Note: the PDK is modified. The flow below ran on IHP SG13G2 with a modified .lib file, in which the cells' delays, pin capacitances and power were randomly rescaled. The results are therefore not those of the original IHP SG13G2. The other PDK files (.lef, .gds, wire RC) are unchanged.

`src/rtl/div_scheduler_if.sv`:
```
`default_nettype none
// ============================================================================
// Module   : div_scheduler_if
// Purpose  : Bundles the two requester channels and the response channel of
//            the shared divider scheduler.
// Ports    : req0_valid/req0_ready/req0_a/req0_b  - requester 0 channel
//            req1_valid/req1_ready/req1_a/req1_b  - requester 1 channel
//            rsp_valid/rsp_ready/rsp_id           - response handshake + owner
//            rsp_quotient/rsp_remainder           - A / B and A % B
//            rsp_div0                             - divide-by-zero flag, present
//                                                   only with DIV_SCHED_DIV0_EN
// Modports : master - requesters and result consumer
//            slave  - divider scheduler
// Revision : 1.0 - initial release
// ============================================================================
interface div_scheduler_if #(
  parameter int WIDTH = 4
);
  logic             req0_valid;
  logic             req0_ready;
  logic [WIDTH-1:0] req0_a;
  logic [WIDTH-1:0] req0_b;

  logic             req1_valid;
  logic             req1_ready;
  logic [WIDTH-1:0] req1_a;
  logic [WIDTH-1:0] req1_b;

  logic             rsp_valid;
  logic             rsp_ready;
  logic             rsp_id;
  logic [WIDTH-1:0] rsp_quotient;
  logic [WIDTH-1:0] rsp_remainder;
`ifdef DIV_SCHED_DIV0_EN
  logic             rsp_div0;
`endif

  modport master (
    output req0_valid, req0_a, req0_b,
    output req1_valid, req1_a, req1_b,
    output rsp_ready,
    input  req0_ready, req1_ready,
    input  rsp_valid, rsp_id, rsp_quotient, rsp_remainder
`ifdef DIV_SCHED_DIV0_EN
    , input rsp_div0
`endif
  );

  modport slave (
    input  req0_valid, req0_a, req0_b,
    input  req1_valid, req1_a, req1_b,
    input  rsp_ready,
    output req0_ready, req1_ready,
    output rsp_valid, rsp_id, rsp_quotient, rsp_remainder
`ifdef DIV_SCHED_DIV0_EN
    , output rsp_div0
`endif
  );
endinterface
`default_nettype wire

```
`src/rtl/div_scheduler.sv`:
```
`default_nettype none
// ============================================================================
// Module   : div_scheduler
// Purpose  : Shares one iterative restoring shift-subtract unsigned divider
//            between two requesters with round-robin arbitration. One
//            quotient bit is produced per cycle, MSB first; the result is
//            returned tagged with the winning requester's ID.
// Ports    : clk    - clock, rising edge
//            rst    - synchronous active-high reset
//            bus    - div_scheduler_if.slave (request/response channels)
//            o_busy - high whenever the scheduler is not idle
// Options  : DIV_SCHED_DIV0_EN - adds bus.rsp_div0, set for a B==0 result
// Revision : 1.0 - initial release
// ============================================================================
module div_scheduler #(
  parameter int WIDTH = 4
) (
  input  wire logic      clk,
  input  wire logic      rst,
  div_scheduler_if.slave bus,
  output logic           o_busy
);

  localparam int c_CNT_W = $clog2(WIDTH);
  localparam int c_RW    = WIDTH + 1;

  localparam logic [1:0] c_IDLE = 2'd0;
  localparam logic [1:0] c_CALC = 2'd1;
  localparam logic [1:0] c_DONE = 2'd2;

  logic [1:0]         r_state;
  logic               r_last_grant;
  logic               r_id;
  logic [WIDTH-1:0]   r_b;
  // Holds the dividend while dividing; quotient bits shift in from the LSB
  // as dividend bits shift out of the MSB, so it ends holding the quotient.
  logic [WIDTH-1:0]   r_quo;
  logic [c_RW-1:0]    r_rem;
  logic [c_CNT_W-1:0] r_cnt;
`ifdef DIV_SCHED_DIV0_EN
  logic               r_div0;
`endif

  logic               w_idle;
  logic               w_grant0;
  logic               w_grant1;
  logic [WIDTH-1:0]   w_sel_a;
  logic [WIDTH-1:0]   w_sel_b;
  logic [c_RW:0]      w_trial;
  logic               w_qbit;
  logic [c_RW-1:0]    w_rem_next;

  // Arbitration: a lone requester wins; on a tie the port that did not win
  // last time wins. Nothing is granted outside IDLE or while in reset.
  always_comb begin
    w_idle   = (r_state == c_IDLE);
    w_grant0 = 1'b0;
    w_grant1 = 1'b0;
    if (w_idle && !rst) begin
      if (bus.req0_valid && (!bus.req1_valid || r_last_grant)) begin
        w_grant0 = 1'b1;
      end else if (bus.req1_valid) begin
        w_grant1 = 1'b1;
      end
    end
  end

  assign w_sel_a = w_grant1 ? bus.req1_a : bus.req0_a;
  assign w_sel_b = w_grant1 ? bus.req1_b : bus.req0_b;

  // One restoring step: shift the next dividend bit into the partial
  // remainder and subtract the divisor if it fits.
  always_comb begin
    w_trial    = {r_rem, r_quo[WIDTH-1]};
    w_qbit     = (w_trial >= {2'b00, r_b});
    w_rem_next = w_qbit ? c_RW'(w_trial - {2'b00, r_b}) : c_RW'(w_trial);
  end

  always_ff @(posedge clk) begin
    if (rst) begin
      r_state      <= c_IDLE;
      r_last_grant <= 1'b1;
      r_id         <= 1'b0;
      r_b          <= '0;
      r_quo        <= '0;
      r_rem        <= '0;
      r_cnt        <= '0;
`ifdef DIV_SCHED_DIV0_EN
      r_div0       <= 1'b0;
`endif
    end else begin
      case (r_state)
        c_IDLE: begin
          if (w_grant0 || w_grant1) begin
            r_id         <= w_grant1;
            r_last_grant <= w_grant1;
            r_b          <= w_sel_b;
            r_rem        <= '0;
            r_cnt        <= c_CNT_W'(WIDTH - 1);
            if (w_sel_b == '0) begin
              // Divide by zero skips the iterations and reports Q=0, R=0.
              r_quo   <= '0;
              r_state <= c_DONE;
`ifdef DIV_SCHED_DIV0_EN
              r_div0  <= 1'b1;
`endif
            end else begin
              r_quo   <= w_sel_a;
              r_state <= c_CALC;
`ifdef DIV_SCHED_DIV0_EN
              r_div0  <= 1'b0;
`endif
            end
          end
        end
        c_CALC: begin
          r_rem <= w_rem_next;
          r_quo <= {r_quo[WIDTH-2:0], w_qbit};
          if (r_cnt == '0) begin
            r_state <= c_DONE;
          end else begin
            r_cnt <= r_cnt - 1'b1;
          end
        end
        c_DONE: begin
          if (bus.rsp_ready) begin
            r_state <= c_IDLE;
          end
        end
        default: r_state <= c_IDLE;
      endcase
    end
  end

  assign bus.req0_ready    = w_grant0;
  assign bus.req1_ready    = w_grant1;
  assign bus.rsp_valid     = (r_state == c_DONE);
  assign bus.rsp_id        = r_id;
  assign bus.rsp_quotient  = r_quo;
  assign bus.rsp_remainder = r_rem[WIDTH-1:0];
`ifdef DIV_SCHED_DIV0_EN
  assign bus.rsp_div0      = r_div0;
`endif
  assign o_busy            = !w_idle;

endmodule
`default_nettype wire

```
`src/flat_wrapper.sv`:
```
// flat-port wrapper written by rule: the top's interface ports become plain ports
module div_scheduler_flat 
#(
  parameter int WIDTH = 4
)
  (clk, rst, o_busy, bus_req0_valid, bus_req0_a, bus_req0_b, bus_req1_valid, bus_req1_a, bus_req1_b, bus_rsp_ready, bus_req0_ready, bus_req1_ready, bus_rsp_valid, bus_rsp_id, bus_rsp_quotient, bus_rsp_remainder);
  div_scheduler_if #(.WIDTH(WIDTH)) bus_i ();
  input  wire logic clk;
  input  wire logic rst;
  output logic o_busy;
  input wire logic [$bits(bus_i.req0_valid)-1:0] bus_req0_valid;
  input wire logic [$bits(bus_i.req0_a)-1:0] bus_req0_a;
  input wire logic [$bits(bus_i.req0_b)-1:0] bus_req0_b;
  input wire logic [$bits(bus_i.req1_valid)-1:0] bus_req1_valid;
  input wire logic [$bits(bus_i.req1_a)-1:0] bus_req1_a;
  input wire logic [$bits(bus_i.req1_b)-1:0] bus_req1_b;
  input wire logic [$bits(bus_i.rsp_ready)-1:0] bus_rsp_ready;
  output wire logic [$bits(bus_i.req0_ready)-1:0] bus_req0_ready;
  output wire logic [$bits(bus_i.req1_ready)-1:0] bus_req1_ready;
  output wire logic [$bits(bus_i.rsp_valid)-1:0] bus_rsp_valid;
  output wire logic [$bits(bus_i.rsp_id)-1:0] bus_rsp_id;
  output wire logic [$bits(bus_i.rsp_quotient)-1:0] bus_rsp_quotient;
  output wire logic [$bits(bus_i.rsp_remainder)-1:0] bus_rsp_remainder;
  assign bus_i.req0_valid = bus_req0_valid;
  assign bus_i.req0_a = bus_req0_a;
  assign bus_i.req0_b = bus_req0_b;
  assign bus_i.req1_valid = bus_req1_valid;
  assign bus_i.req1_a = bus_req1_a;
  assign bus_i.req1_b = bus_req1_b;
  assign bus_i.rsp_ready = bus_rsp_ready;
  assign bus_req0_ready = bus_i.req0_ready;
  assign bus_req1_ready = bus_i.req1_ready;
  assign bus_rsp_valid = bus_i.rsp_valid;
  assign bus_rsp_id = bus_i.rsp_id;
  assign bus_rsp_quotient = bus_i.rsp_quotient;
  assign bus_rsp_remainder = bus_i.rsp_remainder;
  div_scheduler #(.WIDTH(WIDTH)) u_core (.clk(clk), .rst(rst), .bus(bus_i), .o_busy(o_busy));
endmodule
```
`config.mk`:
```
export PLATFORM = ihp-sg13g2
export DESIGN_NAME = div_scheduler_flat
export DESIGN_NICKNAME = d
export VERILOG_FILES = /design/src/rtl/div_scheduler_if.sv /design/src/rtl/div_scheduler.sv /design/src/flat_wrapper.sv
export SDC_FILE = /design/constraint.sdc
export NUM_CORES = 1
export LEC_CHECK = 0
export BUFFER_PORTS_ARGS = -buffer_cell sg13g2_buf_2
export CORE_MARGIN = 30
export CORE_UTILIZATION = 49
export CTS_CLUSTER_SIZE = 4
export DETAILED_ROUTE_END_ITERATION = 10
export GPL_ROUTABILITY_DRIVEN = 1
export GPL_TIMING_DRIVEN = 0
export HOLD_SLACK_MARGIN = 0.08
export LIB_FILES = /design/modified/sg13g2_stdcell_typ_1p20V_25C.lib
export PLACE_DENSITY = 0.75
export SETUP_SLACK_MARGIN = 0.02
export SYNTH_ARGS = -nofsm -noshare
export SYNTH_HDL_FRONTEND = slang
export SYNTH_SLANG_ARGS = --single-unit
```
`constraint.sdc`:
```
create_clock -name clk -period 1.6 [get_ports clk]
set_input_delay 0.24 -clock clk [delete_from_list [all_inputs] [get_ports clk]]
set_output_delay 0.24 -clock clk [all_outputs]
set_load 0.1 [all_outputs]
```
`ihp-sg13g2_excerpts/config.mk`:
```
# Some lines of ihp-sg13g2/config.mk
# The design's config.mk overrides what is set with ?=.
export DONT_USE_CELLS += \
sg13g2_lgcp_1 \
sg13g2_sighold \
sg13g2_slgcp_1 \
sg13g2_dfrbp_2
export IO_PLACER_V ?= Metal2
export IO_PLACER_H ?= Metal3
export CORE_MARGIN ?= 17.5
export PLACE_DENSITY ?= 0.65
export MIN_ROUTING_LAYER    ?= Metal2
export MAX_ROUTING_LAYER    ?= Metal5
```
`ihp-sg13g2_excerpts/tech.lef`:
```
# Some lines of ihp-sg13g2/lef/sg13g2_tech.lef
LAYER Metal2
  TYPE ROUTING ;
  DIRECTION VERTICAL ;
  PITCH 0.48 ;
  WIDTH 0.20 ;
END Metal2
LAYER Metal3
  TYPE ROUTING ;
  DIRECTION HORIZONTAL ;
  PITCH 0.42 ;
  WIDTH 0.20 ;
END Metal3
LAYER Metal4
  TYPE ROUTING ;
  DIRECTION VERTICAL ;
  PITCH 0.48 ;
  WIDTH 0.20 ;
END Metal4
LAYER Metal5
  TYPE ROUTING ;
  DIRECTION HORIZONTAL ;
  PITCH 0.42 ;
  WIDTH 0.20 ;
END Metal5
# Some lines of ihp-sg13g2/lef/sg13g2_stdcell.lef
SITE CoreSite
  CLASS CORE ;
  SIZE 0.48 BY 3.78 ;
END CoreSite
```
`ihp-sg13g2_excerpts/setRC.tcl`:
```
# Some lines of ihp-sg13g2/setRC.tcl
# Resistance in kohm and capacitance in pF, per um of wire. Final timing uses extracted values instead.
set_layer_rc -layer Metal2 -resistance 2.53519E-03 -capacitance 1.69121E-04
set_layer_rc -layer Metal3 -resistance 1.54329E-03 -capacitance 1.82832E-04
set_layer_rc -layer Metal4 -resistance 6.31424E-04 -capacitance 1.66454E-04
set_layer_rc -layer Metal5 -resistance 6.84051E-04 -capacitance 8.57431E-05
set_wire_rc -signal -resistance 2.07259E-03 -capacitance 1.73072E-04
set_wire_rc -clock -resistance 2.48603E-03 -capacitance 1.44812E-04
```
`ihp-sg13g2_excerpts/modified/cells.lib`:
```
/* Modified .lib (not the original IHP SG13G2 values) */
/* Excerpt of the modified library that the flow read. Cells: for some kinds of gate, the type with
   the most total area after synthesis (run 1). It also covers part of the worst setup path after
   layout (run 1). Delay tables are given for some arcs of that path, cut to the rows and columns
   near its slews and loads. The other tables are samples, cut to their first index points. Other
   cells, attributes and tables are omitted. */
/* /design/modified/sg13g2_stdcell_typ_1p20V_25C.lib (modified) */
library (sg13g2_stdcell_typ_1p20V_25C) {
  delay_model : table_lookup;
  capacitive_load_unit (1,pf);
  leakage_power_unit : "1pW";
  time_unit : "1ns";
  voltage_unit : "1V";
  input_threshold_pct_fall : 50;
  input_threshold_pct_rise : 50;
  nom_voltage : 1.2;
  output_threshold_pct_fall : 50;
  output_threshold_pct_rise : 50;
  slew_lower_threshold_pct_fall : 20;
  slew_lower_threshold_pct_rise : 20;
  slew_upper_threshold_pct_fall : 80;
  slew_upper_threshold_pct_rise : 80;
  power_lut_template (POWER_7x7ds1) {
    variable_1 : input_transition_time;
    variable_2 : total_output_net_capacitance;
  }
  lu_table_template (TIMING_DELAY_7x7ds1) {
    variable_1 : input_net_transition;
    variable_2 : total_output_net_capacitance;
  }
  power_lut_template (passive_POWER_7x1ds1) {
    variable_1 : input_transition_time;
  }
  cell (sg13g2_a21oi_1) {
    area : 9.072;
    cell_leakage_power : 92.7264;
    pin (Y) {
      direction : "output";
      function : "!((A1*A2)+B1)";
      max_capacitance : 0.3;
      timing () {
        related_pin : "A1";
        timing_sense : negative_unate;
        timing_type : combinational;
        cell_rise (TIMING_DELAY_7x7ds1) {
          index_1 ("0.0186, 0.0966, 0.174");
          index_2 ("0.001, 0.0234");
          values ( \
            "0.0548849, 0.209083", \
            "0.0849979, 0.24706", \
            "0.101482, 0.278989" \
          );
        }
      }
    }
    pin (A1) {
      direction : "input";
      capacitance : 0.00265225;
    }
    pin (A2) {
      direction : "input";
      capacitance : 0.00268355;
    }
    pin (B1) {
      direction : "input";
      capacitance : 0.0025329;
    }
  }
  cell (sg13g2_and3_1) {
    area : 12.7008;
    cell_leakage_power : 124.663;
    pin (X) {
      direction : "output";
      function : "(A*B*C)";
      max_capacitance : 0.3;
      timing () {
        related_pin : "A";
        timing_sense : positive_unate;
        timing_type : combinational;
        cell_rise (TIMING_DELAY_7x7ds1) {
          index_1 ("0.0186, 0.0966");
          index_2 ("0.001, 0.0234");
          values ( \
            "0.160922, 0.296259", \
            "0.217843, 0.354094" \
          );
        }
      }
    }
    pin (A) {
      direction : "input";
      capacitance : 0.00223143;
    }
    pin (B) {
      direction : "input";
      capacitance : 0.00221268;
    }
    pin (C) {
      direction : "input";
      capacitance : 0.00221978;
    }
  }
  cell (sg13g2_buf_1) {
    area : 7.2576;
    cell_leakage_power : 67.2934;
    pin (X) {
      direction : "output";
      function : "A";
      max_capacitance : 0.3;
    }
    pin (A) {
      direction : "input";
      capacitance : 0.00258026;
    }
  }
  cell (sg13g2_buf_16) {
    area : 45.36;
    pin (X) {
      direction : "output";
      function : "A";
      max_capacitance : 4.8;
      timing () {
        related_pin : "A";
        timing_sense : positive_unate;
        timing_type : combinational;
        cell_rise (TIMING_DELAY_7x7ds1) {
          index_1 ("0.0186, 0.0966");
          index_2 ("0.001, 0.3744");
          values ( \
            "0.101305, 0.235195", \
            "0.169434, 0.305485" \
          );
        }
      }
    }
    pin (A) {
      direction : "input";
      capacitance : 0.0194369;
    }
  }
  cell (sg13g2_dfrbpq_1) {
    area : 48.9888;
    cell_leakage_power : 490.095;
    pin (Q) {
      direction : "output";
      function : "IQ";
      max_capacitance : 0.3;
    }
    pin (CLK) {
      direction : "input";
      capacitance : 0.00268659;
      internal_power () {
        rise_power (passive_POWER_7x1ds1) {
          index_1 ("0.0186, 0.0966, 0.174");
          values ( \
            "0.0181168, 0.0174832, 0.0175265" \
          );
        }
      }
    }
    pin (D) {
      direction : "input";
      capacitance : 0.00137703;
    }
    pin (RESET_B) {
      direction : "input";
      capacitance : 0.00493406;
    }
    ff (IQ,IQN) {
      clear : "RESET_B'";
      clocked_on : "CLK";
      next_state : "D";
    }
  }
  cell (sg13g2_dfrbpq_2) {
    area : 50.8032;
    pin (Q) {
      direction : "output";
      function : "IQ";
      max_capacitance : 0.6;
      timing () {
        related_pin : "CLK";
        timing_sense : non_unate;
        timing_type : rising_edge;
        cell_fall (TIMING_DELAY_7x7ds1) {
          index_1 ("0.0966, 0.174");
          index_2 ("0.001, 0.0468");
          values ( \
            "0.237073, 0.309342", \
            "0.266438, 0.338701" \
          );
        }
      }
    }
    pin (CLK) {
      direction : "input";
      capacitance : 0.00269569;
    }
    pin (D) {
      direction : "input";
      capacitance : 0.00138058;
    }
    pin (RESET_B) {
      direction : "input";
      capacitance : 0.0049768;
    }
    ff (IQ,IQN) {
      clear : "RESET_B'";
      clocked_on : "CLK";
      next_state : "D";
    }
  }
  cell (sg13g2_inv_1) {
    area : 5.4432;
    cell_leakage_power : 34.6518;
    pin (Y) {
      direction : "output";
      function : "!(A)";
      max_capacitance : 0.3;
    }
    pin (A) {
      direction : "input";
      capacitance : 0.00243733;
    }
  }
  cell (sg13g2_inv_4) {
    area : 10.8864;
    pin (Y) {
      direction : "output";
      function : "!(A)";
      max_capacitance : 1.2;
      timing () {
        related_pin : "A";
        timing_sense : negative_unate;
        timing_type : combinational;
        cell_rise (TIMING_DELAY_7x7ds1) {
          index_1 ("0.0966, 0.174");
          index_2 ("0.001, 0.0936");
          values ( \
            "0.0357259, 0.145848", \
            "0.0436665, 0.184391" \
          );
        }
      }
    }
    pin (A) {
      direction : "input";
      capacitance : 0.00953793;
    }
  }
  cell (sg13g2_mux2_1) {
    area : 18.144;
    cell_leakage_power : 155.194;
    pin (X) {
      direction : "output";
      function : "(!S*A0)+(S*A1)";
      max_capacitance : 0.3;
      timing () {
        related_pin : "A0";
        timing_sense : positive_unate;
        timing_type : combinational;
        cell_rise (TIMING_DELAY_7x7ds1) {
          index_1 ("0.0186, 0.0966, 0.174");
          index_2 ("0.001, 0.0234, 0.039");
          values ( \
            "0.131419, 0.248891, 0.322731", \
            "0.190493, 0.30852, 0.38252", \
            "0.230693, 0.350205, 0.424443" \
          );
        }
      }
    }
    pin (A0) {
      direction : "input";
      capacitance : 0.00344788;
    }
    pin (A1) {
      direction : "input";
      capacitance : 0.00357692;
    }
    pin (S) {
      direction : "input";
      capacitance : 0.00626238;
    }
  }
  cell (sg13g2_nand3_1) {
    area : 9.072;
    cell_leakage_power : 74.1071;
    pin (Y) {
      direction : "output";
      function : "!(A*B*C)";
      max_capacitance : 0.3;
      internal_power () {
        related_pin : "C";
        rise_power (POWER_7x7ds1) {
          index_1 ("0.0186, 0.0966, 0.174");
          index_2 ("0.001, 0.0234, 0.039");
          values ( \
            "0.00316658, 0.00318263, 0.00312929", \
            "0.00288072, 0.00303897, 0.00303117", \
            "0.00296136, 0.00296303, 0.00300583" \
          );
        }
      }
    }
    pin (A) {
      direction : "input";
      capacitance : 0.00290857;
    }
    pin (B) {
      direction : "input";
      capacitance : 0.00303958;
    }
    pin (C) {
      direction : "input";
      capacitance : 0.00300896;
    }
  }
  cell (sg13g2_nand4_1) {
    area : 10.8864;
    pin (Y) {
      direction : "output";
      function : "!(A*B*C*D)";
      max_capacitance : 0.3;
      timing () {
        related_pin : "B";
        timing_sense : negative_unate;
        timing_type : combinational;
        cell_fall (TIMING_DELAY_7x7ds1) {
          index_1 ("0.0966, 0.174, 0.3294");
          index_2 ("0.001, 0.0234");
          values ( \
            "0.142744, 0.413401", \
            "0.169838, 0.458045", \
            "0.208987, 0.539237" \
          );
        }
      }
    }
    pin (A) {
      direction : "input";
      capacitance : 0.00289974;
    }
    pin (B) {
      direction : "input";
      capacitance : 0.00304044;
    }
    pin (C) {
      direction : "input";
      capacitance : 0.00305936;
    }
    pin (D) {
      direction : "input";
      capacitance : 0.00302933;
    }
  }
  cell (sg13g2_nor2_1) {
    area : 7.2576;
    cell_leakage_power : 45.6079;
    pin (Y) {
      direction : "output";
      function : "!(A+B)";
      max_capacitance : 0.3;
    }
    pin (A) {
      direction : "input";
      capacitance : 0.00319271;
    }
    pin (B) {
      direction : "input";
      capacitance : 0.00306501;
    }
  }
  cell (sg13g2_nor2_2) {
    area : 10.8864;
    pin (Y) {
      direction : "output";
      function : "!(A+B)";
      max_capacitance : 0.3;
      timing () {
        related_pin : "A";
        timing_sense : negative_unate;
        timing_type : combinational;
        cell_rise (TIMING_DELAY_7x7ds1) {
          index_1 ("0.0186, 0.0966");
          index_2 ("0.001, 0.0234");
          values ( \
            "0.0772134, 0.208158", \
            "0.122947, 0.26832" \
          );
        }
      }
    }
    pin (A) {
      direction : "input";
      capacitance : 0.00609349;
    }
    pin (B) {
      direction : "input";
      capacitance : 0.00588454;
    }
  }
  cell (sg13g2_o21ai_1) {
    area : 9.072;
    cell_leakage_power : 124.107;
    pin (Y) {
      direction : "output";
      function : "!((A1+A2)*B1)";
      max_capacitance : 0.3;
      timing () {
        related_pin : "A1";
        timing_sense : negative_unate;
        timing_type : combinational;
        cell_rise (TIMING_DELAY_7x7ds1) {
          index_1 ("0.0186, 0.0966");
          index_2 ("0.001, 0.0234, 0.039");
          values ( \
            "0.126999, 0.424891, 0.62887", \
            "0.181162, 0.486461, 0.690977" \
          );
        }
      }
      internal_power () {
        related_pin : "B1";
        rise_power (POWER_7x7ds1) {
          index_1 ("0.0186, 0.0966");
          index_2 ("0.001, 0.0234, 0.039");
          values ( \
            "0.00189875, 0.00247455, 0.002466", \
            "0.0017268, 0.00220992, 0.00225361" \
          );
        }
      }
    }
    pin (A1) {
      direction : "input";
      capacitance : 0.0034727;
    }
    pin (A2) {
      direction : "input";
      capacitance : 0.00344082;
    }
    pin (B1) {
      direction : "input";
      capacitance : 0.00330592;
    }
  }
  cell (sg13g2_or4_1) {
    area : 14.5152;
    cell_leakage_power : 80.6709;
    pin (X) {
      direction : "output";
      function : "(A+B+C+D)";
      max_capacitance : 0.3;
      timing () {
        related_pin : "A";
        timing_sense : positive_unate;
        timing_type : combinational;
        cell_rise (TIMING_DELAY_7x7ds1) {
          index_1 ("0.0186, 0.0966");
          index_2 ("0.001, 0.0234");
          values ( \
            "0.093219, 0.189324", \
            "0.152669, 0.248563" \
          );
        }
      }
    }
    pin (A) {
      direction : "input";
      capacitance : 0.00333833;
    }
    pin (B) {
      direction : "input";
      capacitance : 0.00322132;
    }
    pin (C) {
      direction : "input";
      capacitance : 0.00317906;
    }
    pin (D) {
      direction : "input";
      capacitance : 0.00307315;
    }
  }
  cell (sg13g2_tiehi) {
    area : 7.2576;
    cell_leakage_power : 33.0977;
    pin (L_HI) {
      direction : "output";
      function : "1";
    }
  }
  cell (sg13g2_xor2_1) {
    area : 14.5152;
    cell_leakage_power : 107.194;
    pin (X) {
      direction : "output";
      function : "(A^B)";
      max_capacitance : 0.3;
      timing () {
        related_pin : "A";
        timing_sense : non_unate;
        timing_type : combinational;
        cell_rise (TIMING_DELAY_7x7ds1) {
          index_1 ("0.0186, 0.0966");
          index_2 ("0.001, 0.0234");
          values ( \
            "0.108643, 0.352734", \
            "0.161578, 0.413969" \
          );
        }
      }
    }
    pin (A) {
      direction : "input";
      capacitance : 0.00614744;
    }
    pin (B) {
      direction : "input";
      capacitance : 0.0054951;
    }
  }
}
```
(results with the modified .lib)
## Word level (Yosys, flattened, before mapping)

Cells that the tools add are included.

- Register bits: 19
- Input port bits: 21
- Output and inout bits: 13
- Logic and storage cells: 52

- Add/sub/neg operators: 2
- Magnitude comparators: 1
- Eq/ne operators: 6
- Mux-type cells: 21
- Reductions and logical operators: 15

Operators with widths:

| cell | number |
|---|---|
| $mux 4 | 4 |
| $mux 2 | 6 |
| $mux 5 | 2 |
| $pmux 5 s2 | 1 |
| $pmux 4 s2 | 1 |
| $ge 6x4->1 | 1 |
| $ne 2x2->1 const B | 3 |
| $pmux 2 s3 | 1 |
| $reduce_and 3->1 | 2 |
| $mux 1 | 5 |
| $sub 5x4->5 | 1 |
| $logic_not 2->1 | 2 |
| $logic_not 4->1 | 1 |
| $pmux 2 s2 | 1 |
| $reduce_and 2->1 | 2 |
| $logic_not 1->1 | 3 |
| $eq 2x1->1 const B | 1 |
| $eq 2x2->1 const B | 1 |
| $logic_and 1x1->1 | 2 |
| $logic_or 1x1->1 | 2 |
| $ne 2x1->1 const B | 1 |
| $reduce_bool 2->1 | 1 |
| $sub 2x1->2 const B | 1 |

## Depth between registers and ports, before layout

Gate-level depths: netlist (run 1).

- Depth after elaboration: 10
- Depth in mapped cells: 7
- Mapped depth without buffers: 6

## Least setup slack after synthesis (run 1)

Ideal clock, no wire load.

- Kind: register to output
- Start point: register u_core.r_state[0]
- End point: output bus_req0_ready
- Arrival time: 2.585 ns
- Data required time: 1.360 ns
- Setup slack: -1.225 ns
- Cell stages (with the launch flop): 4
- Buffers on the path: 0
- Cells stage by stage: dfrbpq_1 nor2_2 nand2_1 nor3_1

- Cells in the longest elaborated chain, start to end: 3

RTL lines:

| what | line | text |
|---|---|---|
| start: declaration | div_scheduler.sv:31 | `logic [1:0] r_state;` |
| start signal: assignment | div_scheduler.sv:81 | `r_state <= c_IDLE;` |
| start signal: assignment | div_scheduler.sv:103 | `r_state <= c_DONE;` |
| start signal: assignment | div_scheduler.sv:109 | `r_state <= c_CALC;` |
| $logic_not 2->1 | div_scheduler.sv:56 | `w_idle = (r_state == c_IDLE);` |
| $logic_and 1x1->1 | div_scheduler.sv:59 | `if (w_idle && !rst) begin` |
| $mux 1 | div_scheduler.sv:59 |  |
| end: declaration | flat_wrapper.sv:18 | `output wire logic [$bits(bus_i.req0_ready)-1:0] bus_req0_ready;` |

Every way passes these cells.

## Worst setup path after layout (run 1)

- Start point: register u_core.r_state[1]
- End point: output bus_req1_ready

- Cells in the longest elaborated chain, start to end: 3

RTL lines:

| what | line | text |
|---|---|---|
| $logic_not 2->1 | div_scheduler.sv:56 |  |
| $logic_and 1x1->1 | div_scheduler.sv:59 |  |
| $mux 1 | div_scheduler.sv:59 |  |
| end: declaration | flat_wrapper.sv:19 | `output wire logic [$bits(bus_i.req1_ready)-1:0] bus_req1_ready;` |

Every way passes these cells.

## Cells and area after synthesis (run 1), for the excerpt's cell types

Cells by type:

| cell | number | total area (sq um) |
|---|---|---|
| dfrbpq_1 | 19 | 930.8 |
| o21ai_1 | 16 | 145.2 |
| nand3_1 | 15 | 136.1 |
| nor2_1 | 16 | 116.1 |
| mux2_1 | 6 | 108.9 |
| a21oi_1 | 6 | 54.4 |
| nand4_1 | 4 | 43.5 |
| xor2_1 | 3 | 43.5 |
| and3_1 | 3 | 38.1 |
| buf_1 | 5 | 36.3 |
| inv_1 | 6 | 32.7 |
| or4_1 | 2 | 29.0 |
| nor2_2 | 2 | 21.8 |
| tiehi | 1 | 7.3 |
| types not in the excerpt (15) | 53 | 518.9 |
| total | 157 | 2,262.5 |

## Slew, load and delay along the final worst setup path (run 1)

Loads are pin plus wire capacitance. Wire resistance can move a delay away from a plain table lookup.

- Kind: register to output
- Clock arrival at the launching flip-flop: 0.3940 ns

Arc by arc:

| cell | arc | transitions | input wire delay (ns) | slew at the input (ns) | output load (pF) | arc delay (ns) |
|---|---|---|---|---|---|---|
| dfrbpq_2 | CLK->Q | rise->fall | 0.0000 | 0.1195 | 0.0267 | 0.2860 |
| nor2_2 | A->Y | fall->rise | 0.0005 | 0.0619 | 0.0217 | 0.2311 |
| nand4_1 | B->Y | rise->fall | 0.0001 | 0.2122 | 0.0106 | 0.3068 |
| buf_1 | A->X | fall->fall | 0.0001 | 0.2486 | 0.0140 | 0.2772 |
| inv_4 | A->Y | fall->rise | 0.0003 | 0.1030 | 0.0444 | 0.0885 |
| buf_16 | A->X | rise->rise | 0.0010 | 0.0755 | 0.1092 | 0.1878 |

- Arrival time: 1.7784 ns
- Data required time: 1.3600 ns
- Setup slack: -0.4184 ns

(results with the modified .lib)
==> results.md, run 1 <==
- Final Setup Violations: 18
- Core area: around 0.0043 sq mm
- Warnings from Yosys: 1
- Violated checks: negative setup slack
- Worst setup EP type: primary output
- Post-Place Setup Slack: -819 ps
- Critical Path AT: 1780 ps
- Max-fanout violation count: 0
- # rows: 17
- Slowest Stage Delay on Critical Path: around 310 ps
- Critical path type: reg -> out
- Synth top cells by count: 19 x dfrbpq_1, 16 x nor2_1, 16 x o21ai_1, 15 x nand2_1, 15 x nand3_1
- First-pass GRT wire length: ~9400 microns
- Final Max Slew Viols: 0
- Cell Area, Synth: 0.00226 sq mm
- DRT Metal2 WL: between 3000 and 4000 microns
- Detailed-route DRC error count: 0
- DR vias: 1,515
- PortBufs: 33
- Max Clock Freq: around 500 MHz
- Num CTS Buffers: 5
- Maximum root-to-sink buffer count: 2
- Die area: 0.0164 sq mm
- Crit-path slowest cell: nand4_1
- Final ANT Viol Nets: 0
- XOR/XNOR Fraction of Synth Area: 0.0321
- Metal4 routed WL: 567 microns
- Ys flop type: dfrbpq_1
- N_diodes: 0
- Buf/Inv on CP: 3
- Metal3 Wirelength: between 2000 and 2500 microns
- Vias in the first global route: between 1,000 and 1,500
- P_leak: 0.0568 uW
- R2r worst-path depth: 7
- Die width: approximately 130 microns
- Worst setup SP type: register
- Iter 0 DRT Violations: 100
- Max-slew headroom: 0.838
- Flops & latches, synth: 19
- Root Buffer Master: buf_2
- Area grow syn2layout: 52.8%
- Post-Syn Area per Cell: 14.4 sq um
- Critical path depth: 5
- Max Cap Viol: 0
- CTS Hold Bufs: 0
- Synth area leaders: dfrbpq_1 41%, o21ai_1 6.4%, nand3_1 6.0%
- Worst IR Drop VDD: approximately 0.0059 V
- DP HPWL: 4420 microns
- Number of well taps: 0
- Fraction of layout cells with a size suffix above 1: 0.365
- Min-Delay Path Class: in -> reg
- CTS tree: built
- H-tree Lvls: 2
- Least-Margin Pin Slew: slightly above 400 ps
- CTS clk-pin slew, worst paths: 120 ps
- Largest net degree at the start of global routing: 9
- Cell area power density: around 710 mW/mm^2
- Compound-cell area share of the yosys netlist: 0.135
- Post-synthesis simple-gate area fraction: 0.334
- Grt total ovfl: 0
- Vias per cell: between 6 and 7
- Total power: roughly 2500 uW
- Final net count: about 270
- Largest family of logic cells by synthesized area: simple AND/OR/NAND/NOR gates
- PnR worst setup slack: -418 ps
- Kind of cell adding the most delay to the critical path: buffers and inverters
- Worst Path Required: 1360 ps
- Initial core utilization: 0.520
- Synth area leader: dfrbpq_1
- Max Fanout on Critical Path: 5
- Hold path depth: 4
- Fill cell count: around 180
- Die Ht: about 130 microns
- Top layer reached by signal wires: Metal4
- Final clock skew: 40.5 ps
- Post-Syn Instances: 157
- RSZ-0062 raised after global routing: true
- Fin crit share: 1.26
- GP Congestion: roughly 0.53
- Final hold vios: 0
- Count leader, synth: dfrbpq_1
- All-Layer GR Usage: 0.0524
- Initial antenna violation count: 0
- Multiplexer share of the synthesized area: 0.0481
- Outcome: complete, but fails checks
- Cell Chain, Critical Path: nor2_2 > nand4_1 > buf_1 > inv_4 > buf_16
- Synth unique cells: 29
- Worst-skew pair later-pin latency: between 400 and 500 ps
- Minimum clock period: just over 2000 ps
- Post-synthesis sequential area ratio: 0.411
- Post-synth top area share: 0.411
- IO Count: 34
- First-pass DRT Iterations: 4
- Clock sinks: 19
- DR WL/cell: 26.1 microns
- Final WL: 6510 microns
## where the power goes
part           internal [uW]  switching, uW
clock                   74.2            120
combinational            413            554
sequential              1240           66.0
## metrics by stage
step | setup TNS (ps) | utilization | instances | hold WS, ps | area (sq um)
after CTS | -3700 | 0.737 | 243 | 133 | 3210
after detailed placement | -8460 | 0.630 | 210 | 362 | 2740
after global routing | -7230 | 0.795 | 249 | 141 | 3460
after global placement | -4910 | 0.627 | 208 | 361 | 2730
final | -5590 | 0.795 | 249 | 141 | 3460
after floorplan | -2610 | - | 175 | 350 | 2430
## layout by cell type, fill, tap and decap left out, types with 2 or more instances in the layout
cell type and count:
xnor2_1 2, nor3_2 6, a221oi_1 2, dfrbpq_2 8, tiehi 19, buf_8 9, nand3_1 15, inv_4 2
buf_4 3, nand3b_1 2, or4_1 2, nand2b_1 6, a21oi_2 2, dfrbpq_1 11, buf_16 4, nor3_1 3
buf_2 36, a21o_1 4, mux2_1 6, nand2_1 10, nor2_1 8, xor2_1 3, nor2b_2 4, nand4_1 4
a21oi_1 4, o21ai_1 16, nor2_2 10, and3_1 3, nand2_2 5, and2_1 2, buf_1 26, nor2b_1 2
inv_1 5
## cells by family (layout without fill, tap and decap cells)
family,Yosys count,count (layout)
mux,6,6
simple gates,84,84
other cells,1,19
compound gates,30,30
flops,19,19
buf+inv,12,86
xor+xnor,5,5
## tightest hold or removal path: stages
cell	delay [ps]
buf_2	90
inv_1	30
nand3_1	60
o21ai_1	80
## worst paths after layout
path	from	endpoint	slack, ps
max	u_core.r_state[1]	bus_req1_ready	-420
min	bus_rsp_ready	u_core.r_state[1]	140
max reg2reg	u_core.r_state[1]	u_core.r_b[3]	-420
min reg2reg	u_core.bus.rsp_id	u_core.bus.rsp_id	400
## timing repair
action                                  CTS  global route
setup buffers                            25             6
pin swaps                                20            18
gates resized for setup                  38            28
endpoints found under the setup margin   22            26
## cell type report
type	instances	area, sq um	share of cell area
multi-input combinational	125	1350	0.392
clock buffer	6	54.4	0.0157
tie	19	138	0.0399
buffer	6	67.1	0.0194
inverter	6	56.2	0.0163
sequential	19	945	0.273
timing repair buffer	66	831	0.240
clock inverter	2	10.9	0.00315
## registers in the layout (all words and copies together) (netlist names)
signal	cells
u_core.r_rem	5
u_core.r_cnt	2
u_core.bus.rsp_quotient	4
u_core.r_b	4
u_core.bus.rsp_id	1
u_core.r_last_grant	1
u_core.r_state	2
## layer usage
layer	track usage	vias to the layer above
Metal5	0	-
Metal4	0.00228	0
Metal3	0.0692	92
Metal2	0.147	697
Metal1	-	726
Power figures use the tool's default switching activity.
==> run 2, diff against run 1 <==
--- a/config.mk
+++ b/config.mk
@@ -14,7 +14,7 @@
 export GPL_TIMING_DRIVEN = 0
 export HOLD_SLACK_MARGIN = 0.08
 export LIB_FILES = /design/modified/sg13g2_stdcell_typ_1p20V_25C.lib
-export PLACE_DENSITY = 0.75
+export PLACE_DENSITY = 0.77
 export SETUP_SLACK_MARGIN = 0.02
 export SYNTH_ARGS = -nofsm -noshare
 export SYNTH_HDL_FRONTEND = slang
(results with the modified .lib)
==> run 2 against run 1 <==
The flow still finishes with violations (negative setup slack). Via count down 3.5%. Worst hold slack gained 13 ps. Flip-flop and latch count did not move. Die area did not move. Clock skew decreased by 13 ps. Global-route usage is essentially flat. Critical endpoint unchanged.
==> results.md, run 2 (synthesis results as in run 1) <==
- Vias in the first global route: 1,424 (+1.3%)
- Max Clock Freq: 481 MHz (-3.0%)
- Final Max Slew Viols: 0 (unchanged)
- CTS tree: built
- Grt total ovfl: 0 (unchanged)
- Post-Place Setup Slack: -840 ps (-21.4 ps)
- RSZ-0062 raised after global routing: true
- Detailed-route DRC error count: 0 (unchanged)
- Worst Path Required: 1360 ps (about the same)
- Num CTS Buffers: 5 (unchanged)
- Final WL: 6310 microns (-3.0%)
- H-tree Lvls: 2 (unchanged)
- DR vias: 1,462 (-3.5%)
- Cell area power density: 716 mW/mm^2 (+0.16%)
- Vias per cell: 5.92 (-2.7%)
- Number of well taps: 0 (unchanged)
- Most common cell after layout, fill and taps aside: buf_2
- Initial core utilization: 0.520 (unchanged)
- Top reg by flops: u_core.r_rem
- Area grow syn2layout: 51.6%
- All-Layer GR Usage: 0.0519 (-0.000437)
- CTS Hold Bufs: 0 (unchanged)
- Final Setup Violations: 21 (+3)
- First-pass GRT wire length: 9190 microns (-2.3%)
- Worst setup EP type: primary output
- Maximum root-to-sink buffer count: 2 (unchanged)
- Max-fanout violation count: 0 (unchanged)
- Design area: 0.00343 sq mm (-0.79%)
- Fraction of layout cells with a size suffix above 1: 0.368 (+0.00296)
- Iter 0 DRT Violations: 115 (+15%)
- Max-slew headroom: 0.804 (-0.0336)
- Crit path top cell by count: buf_1
- Final hold vios: 0 (unchanged)
- Largest net degree at the start of global routing: 9 (unchanged)
- Final ANT Viol Nets: 0 (unchanged)
- Critical path type: reg -> out
- Worst-skew pair later-pin latency: 420 ps (about the same)
- Initial antenna violation count: 0 (unchanged)
- First-pass DRT Iterations: 4 (unchanged)
- Final clock skew: 27.7 ps (-12.7 ps)
- PortBufs: 33 (unchanged)
- Max reg flops: 5 (unchanged)
- Min-Delay Path Class: in -> reg
- Root Buffer Master: buf_2
- Core area: 0.00435 sq mm (unchanged)
- Kind of cell adding the most delay to the critical path: buffers and inverters
- Most frequent cells in the layout: 35 x buf_2, 26 x buf_1, 19 x tiehi
- Crit-path slowest cell: nand4_1
- Cell Area, Placed: 0.00274 sq mm (unchanged)
- Final net count: 267 (-0.74%)
- Critical Path AT: 1840 ps (+60 ps)
- N_diodes: 0 (unchanged)
- Total power: 2460 uW (-0.62%)
- Fin crit share: 1.30 (+0.0391)
- P_leak: 0.0570 uW (+0.49%)
- Minimum clock period: 2080 ps (+62.6 ps)
- Slowest Stage Delay on Critical Path: 290 ps (-20 ps)
- CTS clk-pin slew, worst paths: 110 ps (about the same)
- Buf/Inv on CP: 4 (+1)
- Worst setup SP type: register
- Outcome: complete, but fails checks
- DR WL/cell: 25.5 microns (-2.3%)
- Die width: 128 microns (unchanged)
- DP HPWL: 4360 microns (-1.3%)
- Violated checks: negative setup slack
- Clock sinks: 19 (unchanged)
- Max Fanout on Critical Path: 5 (unchanged)
- PnR worst setup slack: -481 ps (-62.6 ps)
- IO Count: 34 (unchanged)
- GP Congestion: 0.525 (about the same)
- Die Ht: 128 microns (unchanged)
- Least-Margin Pin Slew: 491 ps (+84.2 ps)
- Max Cap Viol: 0 (unchanged)
- Cell Chain, Critical Path: nor2_2 > buf_1 > nand4_1 > buf_1 > inv_4 > buf_16
- Die area: 0.0164 sq mm (unchanged)
- Worst IR Drop VDD: 0.00936 V (+59%)
- # rows: 17 (unchanged)
==> run 2: power by group <==
| part | internal [uW] | total (uW) | switching (uW) |
|---|---|---|---|
| Sequential | 1250 | 1310 | 61.9 |
| Clock | 73.8 | 187 | 113 |
| Combinational | 409 | 962 | 553 |
| Total | 1730 | 2460 | 728 |
==> run 2: per-stage QoR <==
stage          hold WS [ps]  cells  utilization  TNS (ps)
6_report                154    247        0.788     -6900
5_1_grt                 137    247        0.788     -9660
4_1_cts                 145    245        0.743     -4910
3_5_place_dp            371    210        0.630     -8500
3_3_place_gp            361    208        0.627     -4880
2_1_floorplan           350    175            -     -2610
==> run 2: path summary, 6_finish.rpt <==
kind,from,endpoint,slack (ps),depth (start not counted)
setup / recovery,u_core.r_state[0],bus_req1_ready,-480,6
hold / removal,bus_rsp_ready,u_core.r_state[1],150,4
setup reg to reg,u_core.r_state[0],u_core.r_b[3],-480,8
hold reg to reg,u_core.bus.rsp_id,u_core.bus.rsp_id,400,2
==> run 2: layout make-up <==
type                    instances  area [sq um]
repair buffers                 64           798
plain buffers                   6          67.1
tie cells                      19           138
multi-input cells             125          1370
inverters                       6          43.5
clock inverters                 2          10.9
fillers                       178           920
clock buffers                   6          54.4
flip-flops and latches         19           947
==> run 2: layer usage <==
metal | GRT usage | part of all wire | routed length, microns
Metal2 | 0.143 | 0.59 | 3700
Metal3 | 0.0716 | 0.37 | 2330
Metal4 | 0.00114 | 0.044 | 278
Metal5 | 0 | 0 | 0
==> run 2: tightest hold or removal path, delay by kind of cell <==
family	cells	cell delay, ps
buffers and inverters	2	120
AO/OA/AOI/OAI	1	90
AND/OR/NAND/NOR	1	60
==> run 2: repair_timing <==
| action | CTS | global route |
|---|---|---|
| resized for setup | 40 | 23 |
| hold endpoints to repair | 0 | 0 |
| endpoints found under the setup margin | 22 | 27 |
| pin swaps | 27 | 14 |
| setup buffers | 27 | 5 |
==> run 3, diff against run 2 <==
--- a/config.mk
+++ b/config.mk
@@ -5,7 +5,9 @@
 export SDC_FILE = /design/constraint.sdc
 export NUM_CORES = 1
 export LEC_CHECK = 0
+export ABC_AREA = 1
 export BUFFER_PORTS_ARGS = -buffer_cell sg13g2_buf_2
+export CAP_MARGIN = 20
 export CORE_MARGIN = 30
 export CORE_UTILIZATION = 49
 export CTS_CLUSTER_SIZE = 4
==> constraint.sdc (replaced) <==
create_clock -name clk -period 1.75 [get_ports clk]
set_input_delay 0.2625 -clock clk [delete_from_list [all_inputs] [get_ports clk]]
set_output_delay 0.2625 -clock clk [all_outputs]
set_load 0.1 [all_outputs]
(results with the modified .lib)
==> run 3 against run 2 <==
The run still ends with negative setup slack unresolved. Routed wire length down 5.8%. Die area up 2.2%. Critical path type is now reg -> reg. Global-route usage is 0.20 points lower. Largest cell class unchanged. Highest routed layer unchanged.
==> results.md, run 3 <==
- Outcome: complete, but fails checks
- Violated checks: negative setup slack
- Placed cells: 258 (+23%)
- Die Ht: 129 microns (+1.1%)
- Design area: 0.00341 sq mm (-0.69%)
- Max reg flops: 5 (unchanged)
- First-pass GRT wire length: 8990 microns (-2.3%)
- Cell area power density: 527 mW/mm^2 (-26%)
- Root Buffer Master: buf_2
- Worst setup EP type: register
- Final net count: 307 (+15%)
- Synth area leaders: dfrbpq_1 39%, a21oi_1 18%, inv_1 12%
- Largest net degree at the start of global routing: 9 (unchanged)
- Max-fanout violation count: 0 (unchanged)
- PnR worst setup slack: -408 ps (+72.9 ps)
- Worst-skew pair later-pin latency: 410 ps (about the same)
- Minimum clock period: approximately 2200 ps
- Synth area leader: dfrbpq_1
- Fin crit share: 1.23
- Max Clock Freq: about 460 MHz
- Worst Path Required: 2030 ps (+670 ps)
- Final clock skew: 22.8 ps (-4.93 ps)
- Detailed-route DRC error count: 0 (unchanged)
- Core area: 0.00470 sq mm (+8.1%)
- Warnings from Yosys: 1 (unchanged)
- DP HPWL: 4110 microns (-5.9%)
- Most common cell after layout, fill and taps aside: inv_1
- Vias per cell: 4.98 (-16%)
- Cell Area, Placed: 0.00286 sq mm (+4.4%)
- Critical path type: reg -> reg
- DR vias: 1,430 (-2.2%)
- Critical Path AT: 2440 ps (+600 ps)
- CTS clk-pin slew, worst paths: 120 ps (about the same)
- N_diodes: 0 (unchanged)
- Top reg by flops: u_core.r_rem
- Min-Delay Path Class: in -> reg
- RSZ-0062 raised after global routing: true
- Final WL: 5940 microns (-5.8%)
- Clock sinks: 19 (unchanged)
- Area grow syn2layout: 44.4%
- Metal3 Wirelength: 2460 microns (+5.8%)
- Slowest Stage Delay on Critical Path: 260 ps (-30 ps)
- DRT Metal2 WL: 3200 microns (-14%)
- Max-slew headroom: 0.838 (+0.0336)
- Cell Area, Synth: 0.00236 sq mm (+4.3%)
- Worst setup SP type: register
- Max Fanout on Critical Path: 5 (unchanged)
- GP Congestion: 0.537 (+2.2%)
- Worst IR Drop VDD: 0.00635 V (-32%)
- Total power: 1790 uW (-27%)
- Initial antenna violation count: 0 (unchanged)
- Final ANT Viol Nets: 0 (unchanged)
- Crit path top cell by count: a21oi_1
- Least-Margin Pin Slew: 407 ps (-84.4 ps)
- IO Count: 34 (unchanged)
- Final Setup Violations: 15 (-29%)
- CTS tree: built
- Most frequent cells in the layout: 47 x inv_1, 38 x buf_2, 34 x a21oi_1
- Hold slack: 163 ps (+9.52 ps)
- Final hold vios: 0 (unchanged)
- Num CTS Buffers: 5 (unchanged)
- Post-Syn Instances: 202 (+29%)
- Post-synth top area share: 0.395 (-0.0168)
- Max Cap Viol: 0 (unchanged)
- First-pass DRT Iterations: 4 (unchanged)
- Post-Syn Area per Cell: 11.7 sq um (-19%)
- Metal4 routed WL: 277 microns (-0.36%)
- All-Layer GR Usage: 0.0499 (-0.00204)
- Iter 0 DRT Violations: 102 (-11%)
- Post-synthesis sequential area ratio: 0.395 (-0.0168)
- # rows: 18 (+1)
- Vias in the first global route: 1,474 (+3.5%)
- Initial core utilization: 0.502 (-0.0187)
- Synth top cells by count: 53 x inv_1, 47 x a21oi_1, 39 x nand2_1, 19 x dfrbpq_1, 8 x nor2_1
- Ys flop type: dfrbpq_1
- Crit-path slowest cell: dfrbpq_2
- H-tree Lvls: 2 (unchanged)
- Final cell count without fillers: 287 (+16%)
- Count leader, synth: inv_1
- Final Max Slew Viols: 0 (unchanged)
- Grt total ovfl: 0 (unchanged)
- Synth unique cells: 20 (-31%)
- PortBufs: 33 (unchanged)
- Maximum root-to-sink buffer count: 2 (unchanged)
- P_leak: 0.0648 uW (+14%)
- Cell Chain, Critical Path: inv_4 > nand3_1 > nor2_2 > buf_2 > buf_8 > buf_16 > a21oi_2 > nor2_2 > a21oi_1 > inv_1 > a21oi_1 > inv_1 > a21oi_1
- Fin util: 0.724 (-0.0643)
- DR WL/cell: 20.7 microns (-19%)
- Die area: 0.0167 sq mm (+2.2%)
- Fraction of layout cells with a size suffix above 1: 0.352 (-0.0165)
- CTS Hold Bufs: 0 (unchanged)
- Number of well taps: 0 (unchanged)
- Die width: 129 microns (+1.1%)
- Flops & latches, synth: 19 (unchanged)
==> run 3: cell count changes in the layout (fill, tap and decap cells not counted), sizes merged, moves of 8 or more <==
| cell | previous run | this run |
|---|---|---|
| nor3 | 9 | 1 |
| o21ai | 16 | 2 |
| a21oi | 6 | 49 |
| inv | 8 | 59 |
| nand3 | 15 | 3 |
| nand2 | 15 | 41 |
==> run 3: where the power goes <==
group          total (uW)  internal [uW]  switching [uW]
registers            1080           1060            24.1
logic                 539            205             334
clock network         174           67.6             106
==> run 3: layout make-up <==
class                   instances  area [sq um]
flip-flops and latches         19           938
plain buffers                   6          59.9
clock buffers                   6          54.4
fillers                       255          1300
repair buffers                 59           682
tie cells                      19           138
multi-input cells             119          1160
clock inverters                 2          10.9
inverters                      57           357
==> run 3: worst max-delay path: cells and delay by family (launching register included) <==
kind	cells	cell delay (ps)
compound gates	4	370
buf+inv	6	760
flops	1	260
simple gates	3	640
==> run 3: per-stage QoR <==
step	worst slack (ps)	TNS, ps
3_5_place_dp	-1350	-18520
5_1_grt	-547	-5380
3_3_place_gp	-629	-8120
6_report	-408	-3290
4_1_cts	-307	-1920
2_1_floorplan	-179	-916
==> run 3: path summary, 6_finish.rpt <==
path                startpoint                          to  slack (ps)  cells after the start
max reg2reg  u_core.r_state[1]  u_core.bus.rsp_quotient[1]        -410                     13
min reg2reg    u_core.r_rem[4]             u_core.r_rem[4]         390                      2
min                        rst  u_core.bus.rsp_quotient[1]         160                      4
max          u_core.r_state[1]  u_core.bus.rsp_quotient[1]        -410                     13
==> run 3: routing by layer <==
| layer | part of all wire | vias up | GRT usage |
|---|---|---|---|
| Metal1 | - | 777 | - |
| Metal2 | 0.54 | 607 | 0.136 |
| Metal3 | 0.41 | 46 | 0.0703 |
| Metal4 | 0.047 | 0 | 0.000854 |
| Metal5 | 0 | - | 0 |
==> run 3: what timing repair did <==
action | in CTS | in global routing
setup endpoints to repair | 19 | 22
gates resized for setup | 36 | 20
pin swaps | 14 | 9
setup buffers | 19 | 3
==> run 3: kinds of logic (layout without fill, tap and decap cells) <==
| logic type | Yosys count | count (layout) | synth area share |
|---|---|---|---|
| flip-flops | 19 | 19 | 0.395 |
| other | 1 | 19 | 0.00308 |
| XOR/XNOR | 4 | 4 | 0.0246 |
| buffers and inverters | 63 | 130 | 0.160 |
| AND/OR/NAND/NOR | 63 | 63 | 0.211 |
| AO/OA/AOI/OAI | 52 | 52 | 0.207 |
